<file path="config.mk">
export PLATFORM = asap7
export DESIGN_NAME = req_arb_4ch
export DESIGN_NICKNAME = d
export VERILOG_FILES = /design/src/rtl/req_arb_4ch.sv
export SDC_FILE = /design/constraint.sdc
export NUM_CORES = 1
export LEC_CHECK = 0
export BUFFER_PORTS_ARGS = -buffer_cell BUFx2_ASAP7_75t_R
export CAP_MARGIN = 20
export CORE_AREA = 1 1 7.3 7.5
export CORNER = TC
export CTS_CLUSTER_DIAMETER = 20
export CTS_CLUSTER_SIZE = 14
export DETAILED_ROUTE_END_ITERATION = 8
export DIE_AREA = 0 0 8.3 8.5
export PLACE_DENSITY = 0.65
export SYNTH_ARGS = -nofsm -noshare
export SYNTH_HDL_FRONTEND = slang
export SYNTH_SLANG_ARGS = --single-unit
</file>
<file path="constraint.sdc">
# times in ps, capacitances in fF
create_clock -name clk -period 383 [get_ports clk]
set_clock_uncertainty 15 [all_clocks]
set_input_delay 38.3 -clock clk [delete_from_list [all_inputs] [get_ports clk]]
set_output_delay 38.3 -clock clk [all_outputs]
set_load 2 [all_outputs]
</file>
<file path="src/rtl/req_arb_4ch.sv">
// req_arb_4ch -- four-channel request arbiter with ack/timeout handshake.
//
// Rising edges on req[3:0] latch pending bits. When idle, one pending
// channel is granted (gnt one-hot, gnt_vld high) until the consumer acks
// or TIMEOUT_CYC cycles pass without an ack; the pending bit of that
// channel is then cleared. At least one idle cycle separates grants.
//
// Ports:
//   clk      in   clock, rising edge
//   rst      in   synchronous active-high reset
//   req[3:0] in   level request lines
//   ack      in   consumer accepts current grant (ignored while idle)
//   gnt[3:0] out  registered one-hot grant or zero
//   gnt_vld  out  registered, high exactly when gnt != 0
//   timeout  out  registered one-cycle pulse on an unacknowledged expiry
//   pend[3:0]out  registered pending-request status
//
// Build option: define ROUND_ROBIN_EN for round-robin selection starting
// after the last granted channel; otherwise pend[3] has highest priority.
module req_arb_4ch #(
  parameter int unsigned TIMEOUT_CYC = 15
) (
  input  logic       clk,
  input  logic       rst,
  input  logic [3:0] req,
  input  logic       ack,
  output logic [3:0] gnt,
  output logic       gnt_vld,
  output logic       timeout,
  output logic [3:0] pend
);

  typedef enum logic {IDLE, GRANT} state_t;

  state_t      state_q, state_d;
  logic [3:0]  req_q;
  logic [3:0]  pend_q, pend_d;
  logic [3:0]  gnt_q, gnt_d;
  logic        vld_q, vld_d;
  logic        to_q, to_d;
  logic [7:0]  cnt_q, cnt_d;
  logic [3:0]  rise;
  logic [3:0]  clr;
  logic [3:0]  sel_oh;

  assign rise = req & ~req_q;

`ifdef ROUND_ROBIN_EN
  logic [1:0] ptr_q, ptr_d;
  logic [1:0] sel_idx;
  logic [1:0] idx;
  logic       found;

  // Search upward from the channel after the last grant, wrapping.
  always_comb begin
    sel_oh  = '0;
    sel_idx = ptr_q;
    found   = 1'b0;
    idx     = '0;
    for (int k = 1; k <= 4; k++) begin
      idx = ptr_q + 2'(k);
      if (!found && pend_q[idx]) begin
        found   = 1'b1;
        sel_idx = idx;
        sel_oh  = 4'(1) << idx;
      end
    end
  end
`else
  // Fixed priority: later (higher) indices overwrite, so pend[3] wins.
  always_comb begin
    sel_oh = '0;
    for (int i = 0; i < 4; i++)
      if (pend_q[i]) sel_oh = 4'(1) << i;
  end
`endif

  always_comb begin
    state_d = state_q;
    gnt_d   = gnt_q;
    vld_d   = vld_q;
    to_d    = 1'b0;
    cnt_d   = cnt_q;
    clr     = '0;
`ifdef ROUND_ROBIN_EN
    ptr_d   = ptr_q;
`endif
    unique case (state_q)
      IDLE: begin
        if (pend_q != '0) begin
          state_d = GRANT;
          gnt_d   = sel_oh;
          vld_d   = 1'b1;
          cnt_d   = '0;
`ifdef ROUND_ROBIN_EN
          ptr_d   = sel_idx;
`endif
        end
      end
      GRANT: begin
        // cnt_q holds the number of completed grant cycles before this one,
        // so this is the last permitted cycle when it reaches TIMEOUT_CYC-1.
        // Ack is checked first so it beats a coincident expiry.
        if (ack) begin
          clr     = gnt_q;
          state_d = IDLE;
          gnt_d   = '0;
          vld_d   = 1'b0;
        end else if (cnt_q == 8'(TIMEOUT_CYC - 1)) begin
          clr     = gnt_q;
          state_d = IDLE;
          gnt_d   = '0;
          vld_d   = 1'b0;
          to_d    = 1'b1;
        end else if (cnt_q != 8'hFF) begin
          cnt_d   = cnt_q + 8'd1;
        end
      end
      default: state_d = IDLE;
    endcase
    // A rise on a channel being cleared keeps it pending.
    pend_d = (pend_q & ~clr) | rise;
  end

  always_ff @(posedge clk) begin
    if (rst) begin
      state_q <= IDLE;
      req_q   <= '0;
      pend_q  <= '0;
      gnt_q   <= '0;
      vld_q   <= 1'b0;
      to_q    <= 1'b0;
      cnt_q   <= '0;
`ifdef ROUND_ROBIN_EN
      ptr_q   <= 2'd3;
`endif
    end else begin
      state_q <= state_d;
      req_q   <= req;
      pend_q  <= pend_d;
      gnt_q   <= gnt_d;
      vld_q   <= vld_d;
      to_q    <= to_d;
      cnt_q   <= cnt_d;
`ifdef ROUND_ROBIN_EN
      ptr_q   <= ptr_d;
`endif
    end
  end

  assign gnt     = gnt_q;
  assign gnt_vld = vld_q;
  assign timeout = to_q;
  assign pend    = pend_q;

endmodule
</file>
# After elaboration in Yosys (flattened, before gate mapping)
# Index checks and enable logic that the tools add are counted.
[word_totals]
output_inout_bits = 10
input_bits = 7
word_cells = 50
register_bits = 23
[classes]
n_addsub = 1
mux = 25
eq_ne = 7
reduce_logical = 4
bitwise = 6
[ops]
columns = ["cell", "n"]
rows = [
  ["$mux 4", 9],
  ["$mux 8", 4],
  ["$pmux 8 s2", 1],
  ["$add 8x1->8 const B", 1],
  ["$and 4x4->4", 2],
  ["$eq 8x4->1 const B", 1],
  ["$mux 1", 8],
  ["$ne 8x8->1 const B", 1],
  ["$not 4->4", 2],
  ["$pmux 4 s2", 1],
  ["$ne 2x2->1 const B", 3],
  ["$or 4x4->4", 1],
  ["$pmux 1 s2", 2],
  ["$reduce_and 4->1", 1],
  ["$reduce_bool 4->1", 1],
  ["$ne 3x2->1 const B", 1],
  ["$reduce_or 3->1", 1],
  ["$ne 2x1->1 const B", 1],
  ["$reduce_and 2->1", 1],
  ["$not 1->1", 1],
]

# Longest topological paths before layout
# Gate-level depths: netlist of run 1.
[depth]
depth_word = 7
mapped_depth = 6
depth_no_buf = 5

# Least setup slack after synthesis of run 1
# No wires, ideal clock.
[synth_timing]
path_type = "reg-to-reg"
startpoint = "register cnt_q[0]"
endpoint = "register cnt_q[4]"
setup_ps = 21.5
synth_period_minus_slack_ps = 280.3
setup_slack_ps = 102.7
required_ps = 346.5
n_path_buf = 1
stages_incl_launch_ff = 7
arrival_time_ps = 243.8
cell_sequence = "DFFHQNx1 > BUFx6f > OR5x2 > NOR3x2 > AOI211x1 > OR4x1 > NAND3x1"
[synth_via]
elab_chain_len = 5
elab_cells_between_ends = 10
cone_classes = "add/sub: 1; eq/ne: 4; mux: 4; reduce/logical: 1"
[synth_lines]
columns = ["element", "line", "rtl"]
rows = [
  ["start, declared", "41", "logic [7:0] cnt_q, cnt_d;"],
  ["start signal, assigned", "144", "cnt_q <= cnt_d;"],
  ["$add 8x1->8", "116", "cnt_d = cnt_q + 8'd1;"],
  ["$mux 8", "115", "end else if (cnt_q != 8'hFF) begin"],
  ["$mux 8", "109", "end else if (cnt_q == 8'(TIMEOUT_CYC - 1)) begin"],
  ["$mux 8", "104", "if (ack) begin"],
  ["$pmux 8 s2", "88", "unique case (state_q)"],
]
# Several ways; a longest one is shown, not always the timed one. The select of a mux whose other input is x is not followed.
# A chain may end at the register's enable or synchronous reset.

# Worst setup path in the final report of run 1
# Ends and elaborated chain as after synthesis.

==> results of run 1 <==
[power breakdown]
part / internal (uW) / switching (uW)
clock network: 10.7 / 21.8
logic: 12.3 / 15.6
registers: 75.2 / 4.12
total: 98.2 / 41.5
[state kept, by name, indices dropped and copies added (netlist names)]
name and cells:
timeout 1, state_q 1, req_q 4, gnt_vld 1, pend 4, gnt 4, cnt_q 8
[synth_stat cells, types with 2 or more instances]
cell / instances / area, um^2
AND2x2: 7 / 0.612
AND3x1: 4 / 0.350
AND4x1: 3 / 0.306
AND4x2: 4 / 0.467
AND5x1: 2 / 0.233
AO21x1: 2 / 0.175
AO32x1: 4 / 0.467
AOI211x1: 2 / 0.350
AOI21x1: 4 / 0.467
BUFx2: 5 / 0.365
DFFHQNx1: 23 / 6.71
INVx1: 22 / 0.962
NOR2x1: 8 / 0.700
OA211x2: 7 / 0.816
OA21x2: 8 / 0.816
OA31x2: 3 / 0.656
OR2x2: 4 / 0.350
OR3x1: 9 / 0.787
OR4x1: 3 / 0.306
[layout make-up]
class,count,area share
well taps,46,0.0670
repair buffers,23,0.0852
multi-input cells,82,0.450
inverters,22,0.0481
flip-flops and latches,23,0.335
clock buffers,4,0.0146
[metrics by stage]
step | cell area, um^2 | total power (uW) | std cells | util
2_1_floorplan | 17.2 | 103 | 133 | -
3_3_place_gp | 19.4 | 109 | 191 | 0.498
3_5_place_dp | 19.4 | 110 | 191 | 0.498
4_1_cts | 20.0 | 140 | 200 | 0.515
5_1_grt | 20.0 | 143 | 200 | 0.515
6_report | 20.0 | 140 | 200 | 0.515
[routing by layer]
layer / share of wire / global-route usage
M2: 0.40 / 0.120
M3: 0.49 / 0.116
M4: 0.065 / 0.0179
M5: 0.042 / 0.0295
M6: 0 / 0
M7: 0 / 0
[final timing paths]
check	from	end	slack, ps	depth (start not counted)
worst max-delay path	cnt_q[0]$_SDFFE_PP0P_	cnt_q[4]$_SDFFE_PP0P_	78	5
worst max register to register	cnt_q[0]$_SDFFE_PP0P_	cnt_q[4]$_SDFFE_PP0P_	78	5
worst min-delay path	rst	cnt_q[0]$_SDFFE_PP0P_	2	2
worst min register to register	req_q[1]$_SDFF_PP0_	pend[1]$_SDFF_PP0_	41	1
[kinds of logic after synthesis]
group / synth area share
simple gates: 0.292
compound gates: 0.232
buf+inv: 0.0857
flops: 0.390
[critical path: cells and delay by family, from the launching register on]
| family | cells | cell delay (ps) |
|---|---|---|
| and+or+nand+nor | 4 | 161 |
| DFF | 1 | 82 |
| AOI/OAI and AO/OA | 1 | 31 |
==> qor.yml, run 1 <==
outcome:
  status: "completed"
sta:
  finalCritPeriodShare: 0.797
  timing.hold.ws_ps: 1.87
  worst_pin_slew_ps: 126
  slew_viol_final: 0
  fmax_ghz: 3.28
  rsz0062_at_grt: "false"
  hold_viol_final: 0
  setup_viol: 0
  tns_ps: 0
  slew-limit-headroom: 0.606
  worst_slack_ps: 77.7
  min_period_ps: 305
pwr:
  p_per_area_nw_per_um2: 6980
  ir_drop_mv: 2.10
  p_leak_uw: 0.0164
synth:
  ys_seq_area_frac: 0.390
  ys.flop_type: "DFFHQNx1"
  syn_inst: 133
  synth_nets: 140
  avgSynthCellArea_um2: 0.129
  post_synth_num_cell_types: 28
  yosysWarnings: 1
  synth-seq-cells: 23
  synthesis.area_um2: 17.2
  async_flop_share: 0
grt:
  grt_pass1_vias: 1220
  gr-total-overflow: 0
  grt_pass1_wl_um: 511
  grt_max_degree: 19
  grt_usage: 0.0578
clock_network:
  clock-sinks: 23
  clock_latency_ps: 49
  cts_hold_buffers: 5
  cts_buffers: 3
  post_cts_resized: 0
  max-clock-path-buffers: 2
  post-cts-setup-buffers: 0
  root_buffer: "BUFx2"
  path_clk_slew_ps: 39
  h-tree-depth: 1
  cts_tree: "done"
route:
  route.m3.wl_um: 151
  m4_length_um: 20
  wire_per_inst_um: 1.55
  num_vias: 1244
  drt-vias-per-instance: 6.22
  wl_m2_um: 124
  drtIter0Drc: 16
  route.detailed.drc: 0
  wirelength_um: 309
  drtPass1Iterations: 3
  ant_nets: 0
flow_run:
  max_cap_viol_count: 0
critical_path:
  crit_chain: "OR5x2 > NOR3x2 > AOI211x1 > OR4x1 > NAND3x1"
  crit_arrival_ps: 325
  startpoint_type: "flip-flop"
  critPathCaptureType: "flip-flop"
  cpMaxStageDelayCell: "DFFHQNx1"
  path_class: "reg -> reg"
  cp_data_required_time_ps: 403
  cpPeakStageDelay_ps: 82
  cp_max_fo: 8
die:
  row_count: 23
  fp.dieW_um: 8.30
  start_util: 0.442
  chipHeight_um: 8.50
  core_area_um2: 38.9
  io_pins: 17
  dieArea_um2: 70.6
place:
  dpl.hpwl_um: 222
  routabilityCongestion: 0.489
  place_ws_ps: 84.0
  portBuffers: 16
finish:
  multi_input_area_um2: 9.01
  area_delta_synth_final_pct: 16.5
  layout_common_cells: "25 x BUFx2, 23 x DFFHQNx1, 22 x INVx1, 9 x OR3x1"
  seq_area_um2: 6.71
  nNetsFinal: 162
  filler_cell_count: 208
  drive_gt1_frac: 0.409
  antennaDiodeCount: 0
  final_common_cell: "BUFx2"
worst_hold_path:
  min_path_type: "in -> reg"
Note: power is estimated with default switching activity, not from simulation.
==> inputs of run 2 (changes only) <==
==> config.mk (replaced) <==
export PLATFORM = asap7
export DESIGN_NAME = req_arb_4ch
export DESIGN_NICKNAME = d
export VERILOG_FILES = /design/src/rtl/req_arb_4ch.sv
export SDC_FILE = /design/constraint.sdc
export NUM_CORES = 1
export LEC_CHECK = 0
export ABC_AREA = 1
export BUFFER_PORTS_ARGS = -buffer_cell BUFx2_ASAP7_75t_R
export CAP_MARGIN = 20
export CORE_AREA = 1 1 7.6 7.8
export CORNER = TC
export CTS_CLUSTER_DIAMETER = 20
export CTS_CLUSTER_SIZE = 14
export DETAILED_ROUTE_END_ITERATION = 8
export DIE_AREA = 0 0 8.6 8.8
export SYNTH_ARGS = -nofsm -noshare
export SYNTH_HDL_FRONTEND = slang
export SYNTH_SLANG_ARGS = --single-unit
==> constraint.sdc (replaced) <==
# times in ps, capacitances in fF
create_clock -name clk -period 290 [get_ports clk]
set_clock_uncertainty 15 [all_clocks]
set_input_delay 29 -clock clk [delete_from_list [all_inputs] [get_ports clk]]
set_output_delay 29 -clock clk [all_outputs]
set_load 2 [all_outputs]
==> run 2 against run 1 <==
Against the previous run: sequential cell count unchanged; core utilization up 0.71 points; cell count up 13%; clock-buffer cell count unchanged; first-iteration DRC count down 31%; sequential power up 30%; power up 37%; clock power up 34%; non-clock buffer count up 6; synthesized cell count up 11%; sequential share of layout area down 3.1 points.
==> qor.yml, run 2 <==
route:
  wire_per_inst_um: 1.43  # -7.5%
  drt-vias-per-instance: 5.54  # -11%
  num_vias: 1252  # +0.64%
  route.detailed.drc: 0  # unchanged
  drtPass1Iterations: 2  # -1
  ant_nets: 0  # unchanged
  wirelength_um: 323  # +4.5%
  drtIter0Drc: 11  # -5
finish:
  final_common_cell: "BUFx2"
  finalInstanceArea_um2: 22.1  # +10%
  regMostFlops: "cnt_q"
  layout_common_cells: "30 x BUFx2, 25 x OAI21x1, 23 x DFFHQNx1, 21 x INVx1, 19 x AOI21x1"
  largest_register_ff_count: 8  # unchanged
  antennaDiodeCount: 0  # unchanged
  area_delta_synth_final_pct: 19.6
  drive_gt1_frac: 0.303  # -0.106
  nNetsFinal: 186  # +15%
die:
  start_util: 0.436  # -0.00561
  io_pins: 17  # unchanged
  row_count: 24  # +4.3%
  chipHeight_um: 8.80  # +3.5%
  core_area_um2: 42.3  # +8.8%
  fp.dieW_um: 8.60  # +3.6%
  dieArea_um2: 75.7  # +7.3%
place:
  dpl.hpwl_um: 254  # +15%
  placed_area_um2: 21.1  # +8.8%
  portBuffers: 16  # unchanged
  routabilityCongestion: 0.497  # +1.7%
grt:
  gr-total-overflow: 0  # unchanged
  grt_pass1_vias: 1303  # +6.8%
  use_m2: 0.117  # -0.00339
  grt_pass1_wl_um: 557  # +9.0%
  use_m3: 0.123  # +0.00722
  grt_use_m4: 0.0182  # +0.000363
  grt_usage: 0.0577  # about the same
  grt_max_degree: 14  # -5
  top_usage_layer: "M3"
critical_path:
  cpMaxStageDelayCell: "DFFHQNx1"
  crit_chain: "NOR2x2 > NAND2x2 > NOR3x1 > AOI21x1 > OAI21x1 > AOI21x1"
  critical_path_buf_inv_count: 0  # unchanged
  crit_arrival_ps: 290  # -35 ps
  cp_data_required_time_ps: 310  # -93 ps
  cpPeakStageDelay_ps: 76  # -7 ps
  cp_common_cell: "AOI21x1"
  startpoint_type: "flip-flop"
  critPathCaptureType: "flip-flop"
  cp_max_fo: 6  # -2
  path_class: "reg -> reg"
  crit_family: "simple AND/OR/NAND/NOR gates"
clock_network:
  clock_latency_ps: 49  # about the same
  max-clock-path-buffers: 2  # unchanged
  path_clk_slew_ps: 40  # about the same
  root_buffer: "BUFx2"
  clock-sinks: 23  # unchanged
  cts_buffers: 3  # unchanged
  h-tree-depth: 1  # unchanged
  cts_tree: "done"
synth:
  synthesis.area_um2: 18.5  # +7.5%
  synth.most_common_cell: "OAI21x1"
  ys_seq_area_frac: 0.363  # -0.0271
  post_synth_num_cell_types: 21  # -25%
  synth_nets: 155  # +11%
  synth-seq-cells: 23  # unchanged
  synth_top_cell_area_share: 0.363  # -0.0271
  avgSynthCellArea_um2: 0.125  # -3.4%
  synth_top_area_cell: "DFFHQNx1"
  yosysWarnings: 1  # unchanged
  syn_inst: 148  # +11%
  netlist_top_cells_count: "25 x OAI21x1, 23 x DFFHQNx1, 21 x INVx1, 19 x AOI21x1, 16 x NAND2x1"
  async_flop_share: 0  # unchanged
  synthTopCellsByArea: "DFFHQNx1 36%, OAI21x1 16%, AOI21x1 12%, NAND2x1 7.6%, INVx1 5.0%"
  ys.flop_type: "DFFHQNx1"
pwr:
  internal-power_uw: 129  # +31%
  ir_drop_mv: 1.46  # -30%
  p_per_area_nw_per_um2: 8640  # +24%
  p_total_uw: 191  # +37%
  power.switching_uw: 62.3  # +50%
  clkPwrFrac: 0.228  # -0.005
  switching_share: 0.327  # +0.0293
  seqPwrFrac: 0.539  # -0.028
  p_leak_uw: 0.0175  # +6.4%
  pwr-share-comb: 0.233  # +0.033
sta:
  worst_pin_slew_ps: 88.3  # -37.7 ps
  finalCritPeriodShare: 0.933  # +0.136
  min_period_ps: 270  # -34.8 ps
  tns_ps: 0  # unchanged
  fmax_ghz: 3.70  # +13%
  slew_viol_final: 0  # unchanged
  setup_viol: 0  # unchanged
  hold_viol_final: 0  # unchanged
  slew-limit-headroom: 0.724  # +0.118
  rsz0062_at_grt: "false"
flow_run:
  max_cap_viol_count: 0  # unchanged
outcome:
  status: "completed"
worst_hold_path:
  min_path_type: "in -> reg"
-- run 2: cell types whose count changed after synthesis, sizes merged, moves of 3 or more --
cell   change
OA211      -7
OA21       -5
AOI21     +15
OA31       -3
OR2        -3
NAND2     +18
AND4       -7
NOR2       +5
BUF        -3
AO32       -4
OAI21     +24
OR3        -7
-- run 2: worst paths after layout --
check,startpoint,to,slack (ps),cells past startpoint
setup / recovery,cnt_q[0]$_SDFFE_PP0P_,cnt_q[3]$_SDFFE_PP0P_,20,6
hold / removal,ack,timeout$_SDFF_PP0_,8,4
hold reg to reg,gnt[2]$_SDFFE_PP0P_,pend[2]$_SDFF_PP0_,45,2
setup reg to reg,cnt_q[0]$_SDFFE_PP0P_,cnt_q[3]$_SDFFE_PP0P_,20,6
-- run 2: worst register-to-register path, delay by kind of cell, from the launching register on --
kind / cells / stage delay [ps]
AOI/OAI and AO/OA: 3 / 78
and+or+nand+nor: 3 / 88
DFF: 1 / 76
-- run 2: area by class of cell --
cell class	instances	area, um^2
flip-flops and latches	23	6.71
repair buffers	29	2.16
inverters	24	1.09
well taps	48	1.40
clock buffers	4	0.292
multi-input cells	98	10.4
fillers	239	20.3
-- run 2: kinds of logic after synthesis --
group                  Yosys count  synth area share
AND/OR/NAND/NOR                 49             0.261
buffers and inverters           27            0.0718
AO/OA/AOI/OAI                   49             0.304
flip-flops                      23             0.363
-- run 2: routing by layer --
layer | routed length, um | part of all wire | up-vias
M1 | - | - | 537
M2 | 130 | 0.40 | 669
M3 | 162 | 0.50 | 34
M4 | 18 | 0.056 | 12
M5 | 11 | 0.034 | 0
M6 | 0 | 0 | 0
M7 | 0 | 0 | -
-- run 2: repair_timing --
action	in CTS	in global routing
hold endpoints to repair	16	0
setup buffers	0	0
hold buffers	10	0
gates resized for setup	0	0
-- run 2: metrics by stage --
step | setup slack, ps | utilization | std cells | hold slack, ps
2_1_floorplan | 44.0 | - | 148 | 21.1
3_3_place_gp | 27.7 | 0.498 | 212 | 39.8
3_5_place_dp | 26.5 | 0.498 | 212 | 39.8
4_1_cts | 18.9 | 0.522 | 226 | 7.44
5_1_grt | 7.58 | 0.522 | 226 | 7.30
6_report | 19.5 | 0.522 | 226 | 7.85
-- run 2: power groups by stage --
stage                     logic [uW]  registers [uW]  clock network (uW)
after CTS                       44.9             103                43.8
after global placement          42.4             107                   0
final                           44.4             103                43.6
after floorplan                 33.9             106                   0
after detailed placement        42.6             107                   0
after global routing            46.9             103                46.2
==> inputs of run 3 (changes only) <==
--- a/config.mk
+++ b/config.mk
@@ -8,12 +8,12 @@
 export ABC_AREA = 1
 export BUFFER_PORTS_ARGS = -buffer_cell BUFx2_ASAP7_75t_R
 export CAP_MARGIN = 20
-export CORE_AREA = 1 1 7.6 7.8
+export CORE_AREA = 1 1 7 8.4
 export CORNER = TC
 export CTS_CLUSTER_DIAMETER = 20
 export CTS_CLUSTER_SIZE = 14
 export DETAILED_ROUTE_END_ITERATION = 8
-export DIE_AREA = 0 0 8.6 8.8
+export DIE_AREA = 0 0 8 9.4
 export SYNTH_ARGS = -nofsm -noshare
 export SYNTH_HDL_FRONTEND = slang
 export SYNTH_SLANG_ARGS = --single-unit
==> run 3 against run 2 <==
Against the previous run: clock-buffer cell count is the same; register-to-register slack hardly changed; worst setup slack better by 0.83 ps; die area is 0.63% lower; first-iteration DRC count grew to 3.0 times the previous value; worst hold slack got worse by 7.1 ps; largest power group unchanged.
==> qor.yml, run 3 (synthesis results as in run 2) <==
outcome:
  status: "completed"
sta:
  worst_pin_slew_ps: 86.3  # -2.00 ps
  hold_viol_final: 0  # unchanged
  tns_ps: 0  # unchanged
  slew_viol_final: 0  # unchanged
  min_period_ps: 270  # -0.831 ps
  fmax_ghz: 3.71  # +0.31%
  slew-limit-headroom: 0.730  # +0.00626
  timing.hold.ws_ps: 0.709  # -7.14 ps
  rsz0062_at_grt: "false"
  finalCritPeriodShare: 0.930  # -0.00286
  setup_viol: 0  # unchanged
finish:
  nNetsFinal: 185  # -0.54%
  final_common_cell: "BUFx2"
  drive_gt1_frac: 0.299  # -0.00394
  area_delta_synth_final_pct: 20.8
  layout_common_cells: "29 x BUFx2, 25 x OAI21x1, 23 x DFFHQNx1, 21 x INVx1, 19 x AOI21x1"
  antennaDiodeCount: 0  # unchanged
  finalInstanceArea_um2: 22.3  # +0.99%
  regMostFlops: "cnt_q"
  largest_register_ff_count: 8  # unchanged
die:
  dieArea_um2: 75.2  # -0.63%
  row_count: 27  # +13%
  chipHeight_um: 9.40  # +6.8%
  io_pins: 17  # unchanged
  start_util: 0.427  # -0.00970
  core_area_um2: 43.3  # +2.3%
  fp.dieW_um: 8  # -7.0%
route:
  wl_m2_um: 115  # -12%
  m4_length_um: 20  # +11%
  drt-vias-per-instance: 5.52  # -0.37%
  ant_nets: 0  # unchanged
  route.detailed.drc: 0  # unchanged
  route.m3.wl_um: 175  # +8.0%
  drtPass1Iterations: 2  # unchanged
  wire_per_inst_um: 1.39  # -3.1%
  drtIter0Drc: 33  # +22
  wirelength_um: 320  # -0.93%
  num_vias: 1275  # +1.8%
grt:
  grt_usage: 0.0583  # +0.000569
  grt_pass1_wl_um: 570  # +2.3%
  grt_max_degree: 14  # unchanged
  grt_pass1_vias: 1321  # +1.4%
  gr-total-overflow: 0  # unchanged
flow_run:
  max_cap_viol_count: 0  # unchanged
clock_network:
  cts_buffers: 3  # unchanged
  post-cts-setup-buffers: 0  # unchanged
  path_clk_slew_ps: 41  # about the same
  cts_tree: "done"
  h-tree-depth: 1  # unchanged
  clock_latency_ps: 50  # about the same
  post_cts_resized: 0  # unchanged
  clock-sinks: 23  # unchanged
  root_buffer: "BUFx2"
  max-clock-path-buffers: 2  # unchanged
critical_path:
  critPathCaptureType: "flip-flop"
  startpoint_type: "flip-flop"
  cpMaxStageDelayCell: "DFFHQNx1"
  crit_chain: "INVx2 > NOR2x1 > NAND2x1 > OAI21x1 > AOI21x1 > OAI21x1 > AOI21x1"
  crit_family: "compound AO/OA/AOI/OAI gates"
  ff2ff_setup_slack_ps: 20  # about the same
  cp_data_required_time_ps: 310  # about the same
  critical_path_buf_inv_count: 1  # +1
  cpPeakStageDelay_ps: 76  # about the same
  r2r_cells: 7  # +1
  r2r_end: "cnt_q[2]$_SDFFE_PP0P_"
  cp_max_fo: 6  # unchanged
  r2r-start: "cnt_q[0]$_SDFFE_PP0P_"
  crit_arrival_ps: 289  # about the same
  path_class: "reg -> reg"
pwr:
  clkPwrFrac: 0.271  # +0.043
  seqPwrFrac: 0.516  # -0.023
  p_total_uw: 201  # +5.3%
  power.switching_uw: 62.0  # -0.48%
  internal-power_uw: 139  # +8.1%
  p_leak_uw: 0.0176  # +0.67%
  ir_drop_mv: 1.52  # +3.7%
  p_per_area_nw_per_um2: 9010  # +4.3%
  pwr-share-comb: 0.213  # -0.020
  switching_share: 0.309  # -0.0180
place:
  routabilityCongestion: 0.504  # +1.4%
  placed_area_um2: 21.2  # +0.42%
  portBuffers: 16  # unchanged
  dpl.hpwl_um: 264  # +3.8%
worst_hold_path:
  min_path_type: "in -> reg"
  holdPathStages: 3  # -1
  hold_end: "pend[3]$_SDFF_PP0_"
  min-delay-start: "rst"
run 3: cell type report:
cell class | instances | area (um^2)
inverters | 24 | 1.09
clock buffers | 4 | 0.423
multi-input cells | 98 | 10.4
fillers | 238 | 21.0
repair buffers | 28 | 2.07
well taps | 54 | 1.57
flip-flops and latches | 23 | 6.71
run 3: what timing repair did:
action,4_1_cts,5_1_grt
endpoints found under the hold margin,13,0
hold buffers,10,0
setup endpoints to repair,0,0
run 3: worst reg2reg max path: cells and delay by family (launching register included):
family | cells | stage delay, ps
buf+inv | 1 | 23
compound gates | 4 | 102
simple gates | 2 | 38
flops | 1 | 76
run 3: how the worst max path moves through the flow:
| stage | start | to | depth (start not counted) |
|---|---|---|---|
| global placement | cnt_q[0]$_SDFFE_PP0P_ | gnt_vld$_SDFFE_PP0P_ | 8 |
| CTS | cnt_q[0]$_SDFFE_PP0P_ | cnt_q[2]$_SDFFE_PP0P_ | 7 |
| floorplan | cnt_q[0]$_SDFFE_PP0P_ | cnt_q[0]$_SDFFE_PP0P_ | 7 |
| detailed placement | cnt_q[3]$_SDFFE_PP0P_ | gnt_vld$_SDFFE_PP0P_ | 7 |
| finish | cnt_q[0]$_SDFFE_PP0P_ | cnt_q[2]$_SDFFE_PP0P_ | 7 |
| global route | cnt_q[0]$_SDFFE_PP0P_ | cnt_q[2]$_SDFFE_PP0P_ | 7 |
run 3: routing by layer:
layer,track usage,part of all wire
M4,0.0151,0.063
M7,0,0
M5,0.0161,0.025
M2,0.116,0.36
M3,0.133,0.55
M6,0,0
run 3: power groups by stage:
stage / Combinational [uW] / Sequential (uW) / Clock [uW]
2_1_floorplan: 33.9 / 106 / 0
3_3_place_gp: 40.7 / 108 / 0
3_5_place_dp: 41.0 / 108 / 0
4_1_cts: 43.3 / 104 / 55.4
5_1_grt: 45.3 / 104 / 57.8
6_report: 42.8 / 104 / 54.5
run 3: metrics by stage:
step                utilization  worst slack (ps)  cells
detailed placement        0.489              24.9    217
finish                    0.515              20.4    231
CTS                       0.515              20.9    231
global placement          0.489              28.1    217
global route              0.515              8.17    231
floorplan                     -              44.0    148
